### src/rtl/phy_lane_ctrl.sv
// phy_lane_ctrl: link-activation controller for a two-lane PHY transmitter.
// Qualifies far-end lane sync, enables striping once the link is stable and
// the datapath is between bursts, and counts words recirculated while down.
module phy_lane_ctrl #(
    parameter int SYNC_CNT = 4,
    parameter int LOSS_CNT = 3,
    parameter int CNT_W    = 16
) (
    input  logic             clk_f,
    input  logic             reset_L,
    input  logic             lane0_sync,
    input  logic             lane1_sync,
    input  logic             valid_in,
    input  logic             cnt_clr,
    output logic             active_lane0,
    output logic             active_lane1,
    output logic [1:0]       state,
    output logic [CNT_W-1:0] recirc_count
);

    localparam int SW = $clog2(SYNC_CNT) + 1;
    localparam int LW = $clog2(LOSS_CNT) + 1;
    localparam logic [SW-1:0] SYNC_LAST = SW'(SYNC_CNT - 1);
    localparam logic [LW-1:0] LOSS_LAST = LW'(LOSS_CNT - 1);

    typedef enum logic [1:0] {
        IDLE   = 2'b00,
        TRAIN  = 2'b01,
        ARM    = 2'b10,
        ACTIVE = 2'b11
    } state_t;

    state_t           state_q, state_d;
    logic [SW-1:0]    sync_cnt_q, sync_cnt_d;
    logic [LW-1:0]    loss_cnt_q, loss_cnt_d;
    logic [CNT_W-1:0] recirc_q;
    logic             both_sync;
    logic             active;

    assign both_sync = lane0_sync & lane1_sync;

    // State register together with the sync/loss qualification counters.
    always_ff @(posedge clk_f) begin
        if (!reset_L) begin
            state_q    <= IDLE;
            sync_cnt_q <= '0;
            loss_cnt_q <= '0;
        end else begin
            state_q    <= state_d;
            sync_cnt_q <= sync_cnt_d;
            loss_cnt_q <= loss_cnt_d;
        end
    end

    // Next-state and counter update; counters are cleared on every exit to IDLE.
    always_comb begin
        state_d    = state_q;
        sync_cnt_d = sync_cnt_q;
        loss_cnt_d = loss_cnt_q;
        unique case (state_q)
            IDLE: begin
                sync_cnt_d = '0;
                loss_cnt_d = '0;
                if (both_sync) begin
                    state_d    = TRAIN;
                    sync_cnt_d = SW'(1);
                end
            end
            TRAIN: begin
                if (!both_sync) begin
                    state_d    = IDLE;
                    sync_cnt_d = '0;
                end else if (sync_cnt_q == SYNC_LAST) begin
                    state_d = ARM;
                end else begin
                    sync_cnt_d = sync_cnt_q + SW'(1);
                end
            end
            ARM: begin
                // Wait for an idle word slot so a burst is never split.
                if (!both_sync) begin
                    state_d    = IDLE;
                    sync_cnt_d = '0;
                end else if (!valid_in) begin
                    state_d    = ACTIVE;
                    sync_cnt_d = '0;
                    loss_cnt_d = '0;
                end
            end
            ACTIVE: begin
                if (both_sync) begin
                    loss_cnt_d = '0;
                end else if (loss_cnt_q == LOSS_LAST) begin
                    state_d    = IDLE;
                    loss_cnt_d = '0;
                end else begin
                    loss_cnt_d = loss_cnt_q + LW'(1);
                end
            end
            default: begin
                state_d    = IDLE;
                sync_cnt_d = '0;
                loss_cnt_d = '0;
            end
        endcase
    end

    // Moore output decode straight from the state register.
    always_comb begin
        active = (state_q == ACTIVE);
    end

    // Saturating recirculation counter; clear wins over increment.
    always_ff @(posedge clk_f) begin
        if (!reset_L) begin
            recirc_q <= '0;
        end else if (cnt_clr) begin
            recirc_q <= '0;
        end else if (valid_in && (state_q != ACTIVE) && (recirc_q != '1)) begin
            recirc_q <= recirc_q + CNT_W'(1);
        end
    end

    assign active_lane0 = active;
    assign active_lane1 = active;
    assign state        = state_q;
    assign recirc_count = recirc_q;

endmodule

### config.mk
export PLATFORM = asap7
export DESIGN_NAME = phy_lane_ctrl
export DESIGN_NICKNAME = d
export VERILOG_FILES = /design/src/rtl/phy_lane_ctrl.sv
export SDC_FILE = /design/constraint.sdc
export NUM_CORES = 1
export LEC_CHECK = 0
export ABC_CLOCK_PERIOD_IN_PS = 730
export BUFFER_PORTS_ARGS = -buffer_cell BUFx2_ASAP7_75t_R
export CORE_ASPECT_RATIO = 1.2
export CORE_MARGIN = 2
export CORE_UTILIZATION = 60
export CORNER = WC
export CTS_BUF_LIST = BUFx2_ASAP7_75t_R
export CTS_CLUSTER_SIZE = 20
export DETAILED_ROUTE_END_ITERATION = 8
export PLACE_DENSITY = 0.85
export SYNTH_ARGS = -nofsm -noshare
export SYNTH_HDL_FRONTEND = slang
export SYNTH_SLANG_ARGS = --single-unit
export TNS_END_PERCENT = 1
### constraint.sdc
# times in ps, capacitances in fF
create_clock -name clk_f -period 730 [get_ports clk_f]
set_clock_uncertainty 5 [all_clocks]
set_input_delay 109.5 -clock clk_f [delete_from_list [all_inputs] [get_ports clk_f]]
set_output_delay 109.5 -clock clk_f [all_outputs]
set_load 2 [all_outputs]
## After elaboration in Yosys (flattened, before gate mapping)

Index checks and enable logic that the tools add are counted.
W data, S select, Z words.

| storage, ports and cells | value |
|---|---|
| bits in read-only memories | 0 |
| latch bits | 0 |
| input port bits | 6 |
| output and inout bits | 20 |
| register bits after elaboration | 24 |
| RAM bits | 0 |
| memories | 0 |
| logic and storage cells | 51 |

| operators by class | value |
|---|---|
| order comparisons | 0 |
| shift-type cells | 0 |
| equal/unequal tests | 15 |
| muxes and demuxes | 18 |
| bitwise gates (word level) | 2 |
| multipliers | 0 |
| reduce and logical (&&, ||, !) cells | 9 |
| $add $sub $neg | 3 |
| div/mod/pow operators | 0 |

Operators by type and width:

| cell | number |
|---|---|
| $mux W3 | 7 |
| $pmux W3 S3 | 2 |
| $add A16 B1 Y16 const B | 1 |
| $ne A16 B16 Y1 const B | 1 |
| $mux W2 | 7 |
| $ne A2 B2 Y1 const B | 5 |
| $ne A3 B3 Y1 const B | 3 |
| $pmux W2 S4 | 1 |
| $add A3 B1 Y3 const B | 2 |
| $eq A3 B2 Y1 const B | 2 |
| $reduce_and A3 Y1 | 2 |
| $reduce_bool A3 Y1 | 2 |
| $reduce_and A5 Y1 | 1 |
| $eq A2 B2 Y1 const B | 2 |
| $eq A2 B1 Y1 const B | 1 |
| $logic_and A1 B1 Y1 | 2 |
| $logic_not A2 Y1 | 1 |
| $ne A2 B1 Y1 const B | 1 |
| $reduce_or A2 Y1 | 1 |
| $and A1 B1 Y1 | 1 |
| $mux W1 | 1 |
| $not A1 Y1 | 1 |

## Depth between registers and ports, before layout

| logic depth | value |
|---|---|
| depth after elaboration | 4 |
| depth in mapped cells | 8 |
| depth with buffers taken out | 4 |

## Least setup slack after synthesis

No wires, ideal clock.

| path | value |
|---|---|
| path kind | flip-flop to flip-flop |
| from | reg recirc_q[8], in the netlist recirc_count[8] |
| to | reg recirc_q[13], in the netlist recirc_count[13] |
| period minus slack after synthesis | 385.4 ps |
| setup time | 28.4 ps |
| required time | 696.6 ps |
| path buffers | 1 |
| setup slack | 344.6 ps |
| stages on the path, launching flop included | 6 |
| arrival | 352.0 ps |
| path through | DFFHQNx1 > OR5x1 > NOR3x2 > BUFx3 > OA31x2 > OA21x2 |

| between the ends | value |
|---|---|
| cells in the longest elaborated chain, start to end | 2 |
| elaborated cells on any way between the ends | 3 |
| those cells by class | add/sub (1); eq/ne (1); reduce/logical (1) |

Ends and longest elaborated chain:

| what | RTL line | text |
|---|---|---|
| start: declaration | 36 | `logic [CNT_W-1:0] recirc_q;` |
| start signal: assignment | 120 | `recirc_q <= recirc_q + CNT_W'(1);` |
| branches (longest 2 deep; another with $add A16 B1 Y16) | n/a |  |

Several ways; the timed one is not identified.
A chain may end at the register's enable or synchronous reset.

## Worst setup path after layout

| path | value |
|---|---|
| from | reg recirc_q[4], in the netlist recirc_count[4] |
| to | reg recirc_q[14], in the netlist recirc_count[14] |

Same word-level chain as after synthesis.

==> results.sh <==
export IMPL_reg2reg_to="recirc_count[14]$_SDFFE_PP0P_"
export IMPL_die_h_um=10.7
export IMPL_wl_m2_um=146
export IMPL_synth_xor_area_share_pct=0
export IMPL_worst_r2r_path_depth=4
export IMPL_port_buffers=25
export IMPL_tns_ps=0
export IMPL_holdPathEnd="loss_cnt_q[2]$_SDFFE_PN0P_"
export IMPL_fillCellCount=184
export IMPL_grt_pass1_vias=1548
export IMPL_ys_warnings_count=1
export IMPL_cp_required_ps=776
export IMPL_wl_m4_um=26
export IMPL_hold_viol=0
export IMPL_arrival_ps=479
export IMPL_cts_htree_levels=1
export IMPL_gp_congestion=0.522
export IMPL_ir_drop_v=0.00121
export IMPL_maxSlewHeadroom_pct=57.4
export IMPL_synthSimpleGateAreaFrac_pct=32.8
export IMPL_synth_fp_nets=185
export IMPL_drive_gt1_share_pct=37.5
export IMPL_hold_path_startpoint="reset_L"
export IMPL_vias=1583
export IMPL_path_clk_slew_ps=59
export IMPL_wl_um=412
export IMPL_p_leak_nw=305
export IMPL_setup_viol=0
export IMPL_start_kind="flop"
export IMPL_synth_comb_area_leader="simple AND/OR/NAND/NOR gates"
export IMPL_seq_area_frac_synth_pct=31.2
export IMPL_placed_cell_area_sq_um=24.1
export IMPL_cts_hold_buf=0
export IMPL_grt_start_max_net_pins=21
export IMPL_synth_compound_gate_area_share_pct=23.8
export IMPL_clk_latency_ps=72
export IMPL_r2r_start="recirc_count[4]$_SDFFE_PP0P_"
export IMPL_wl_m3_um=227
export IMPL_num_rows=24
export IMPL_grt_pass1_wl_um=685
export IMPL_drtAntennaViolNets=0
export IMPL_final_common_cell="BUFx2"
export IMPL_drc=0
export IMPL_drtIter0Drc=23
export IMPL_diodes=0
export IMPL_cts_buffer_depth=2
export IMPL_viasPerCell=6.60
export IMPL_fmaxAchievable_mhz=2310
export IMPL_hpwl_um=331
export IMPL_cts_sinks=24
export IMPL_ios=26
export IMPL_holdPathStages=2
export IMPL_final_cell_mix="BUFx2, INVx1, DFFHQNx1, OR3x1, OA21x2"
export IMPL_tightest_slew_ps=136
export IMPL_endpoint_kind="flop"
export IMPL_netlist_instances=179
export IMPL_rrSetupSlack_ps=297
export IMPL_gr_total_overflow=0
export IMPL_nNetsFinal=200
export IMPL_status="completed"
export IMPL_die_w_um=9.58
export IMPL_synth_cell_types=32
export IMPL_track_usage_pct=5.02
export IMPL_max_cap_violations=0
export IMPL_first_pass_iters=3
export IMPL_hp_class="in -> reg"
export IMPL_slew_violations=0
export IMPL_yosys_area_share_adder_pct=0
export IMPL_cts_setup_buffers=0
export IMPL_period_minus_slack_ps=433
export IMPL_cts_tree="done"
export IMPL_cts_resized=0
export IMPL_initial_utilization_pct=62.8
export IMPL_syn_cell_area_sq_um=22.4
export IMPL_power_density_nw_per_um2=1930
export IMPL_path_max_fanout=8
export IMPL_wl_per_cell_um=1.72
export IMPL_rsz0062_at_grt="false"
export IMPL_dieArea_sq_um=102
export IMPL_fin_util_pct=68.3
export IMPL_crit_type="reg -> reg"
export IMPL_final_area_sq_um=24.4
export IMPL_cts_root_buf="BUFx2"
export IMPL_synth_seq_cells=24
export IMPL_core_sq_um=35.7
export IMPL_numCtsBuffers=3
export IMPL_syn2layout_area_growth_pct=8.65
export IMPL_avgSynthCellArea_sq_um=0.125
export IMPL_period_share_pct=59.3
==> cells in the mapped netlist <==
cell type	instances	area share, %
AND2x2	4	1.6
AND3x1	8	3.1
AND3x2	2	0.91
AND4x1	6	2.7
AND5x1	3	1.6
AO211x2	1	1.0
AO21x1	5	2.0
AO31x2	2	2.1
AOI211x1	2	1.6
AOI21x1	1	0.52
BUFx2	6	2.0
BUFx3	3	1.2
BUFx4	1	0.46
BUFx5	1	0.52
BUFx6f	4	2.6
DFFHQNx1	24	31
INVx1	27	5.3
INVx2	1	0.26
NAND2x1	9	3.5
NOR2x1	6	2.3
NOR3x1	2	1.4
NOR3x2	2	2.6
OA211x2	6	3.1
OA21x2	11	5.0
OA31x2	5	4.9
OAI21x1	7	3.6
OR2x2	5	2.0
OR3x1	14	5.5
OR4x1	3	1.4
OR4x2	4	2.1
OR5x1	3	1.6
OR5x2	1	0.59
==> how the worst max path moves through the flow <==
stage,cells past startpoint,endpoint,startpoint
floorplan,5,recirc_count[13]$_SDFFE_PP0P_,recirc_count[8]$_SDFFE_PP0P_
global placement,4,recirc_count[13]$_SDFFE_PP0P_,recirc_count[8]$_SDFFE_PP0P_
detailed placement,4,recirc_count[13]$_SDFFE_PP0P_,recirc_count[8]$_SDFFE_PP0P_
CTS,2,active_lane0,state[1]$_SDFFE_PN0P_
global route,2,active_lane1,state[1]$_SDFFE_PN0P_
finish,4,recirc_count[14]$_SDFFE_PP0P_,recirc_count[4]$_SDFFE_PP0P_
==> sequential cells by signal, indices dropped and copies added, names as in the netlist <==
register,cells
recirc_count,16
loss_cnt_q,3
sync_cnt_q,3
state,2
==> power by group <==
group / internal [mW] / switching, mW / leakage, nW
clock: 0.00334 / 0.00869 / 2.83
combinational: 0.00152 / 0.00225 / 241
sequential: 0.0306 / 0.000361 / 60.7
==> worst max-delay path: stages, from the launching register on <==
cell	delay [ps]
DFFHQNx1	129
OR5x1	91
OR4x1	105
OA31x2	59
NOR3x2	21
==> per-stage QoR <==
stage	total power [mW]	hold WS, ps	worst slack [ps]	instances
2_1_floorplan	0.0356	75.7	345	179
3_3_place_gp	0.0363	79.0	314	237
3_5_place_dp	0.0364	80.0	304	237
4_1_cts	0.0472	69.2	296	240
5_1_grt	0.0483	67.3	280	240
6_report	0.0471	70.0	297	240
==> cell type report <==
type | count | area (sq um) | share of cell area [%]
inverter | 28 | 1.24 | 5.09
clock buffer | 3 | 0.219 | 0.898
sequential | 24 | 7.00 | 28.7
multi-input combinational | 112 | 12.7 | 52.1
timing repair buffer | 25 | 1.82 | 7.48
tap | 48 | 1.40 | 5.75
==> per-layer routing <==
| metal | global-route usage (%) | part of all wire, % |
|---|---|---|
| M2 | 9.98 | 35 |
| M3 | 11.2 | 55 |
| M4 | 1.21 | 6.3 |
| M5 | 1.53 | 2.9 |
| M6 | 0 | 0 |
| M7 | 0 | 0 |
==> cell families after synthesis <==
kind of cell	Yosys count
and+or+nand+nor	72
buffers and inverters	43
DFF	24
AOI/OAI and AO/OA	40
No activity file was read; power rests on OpenSTA's default activity.
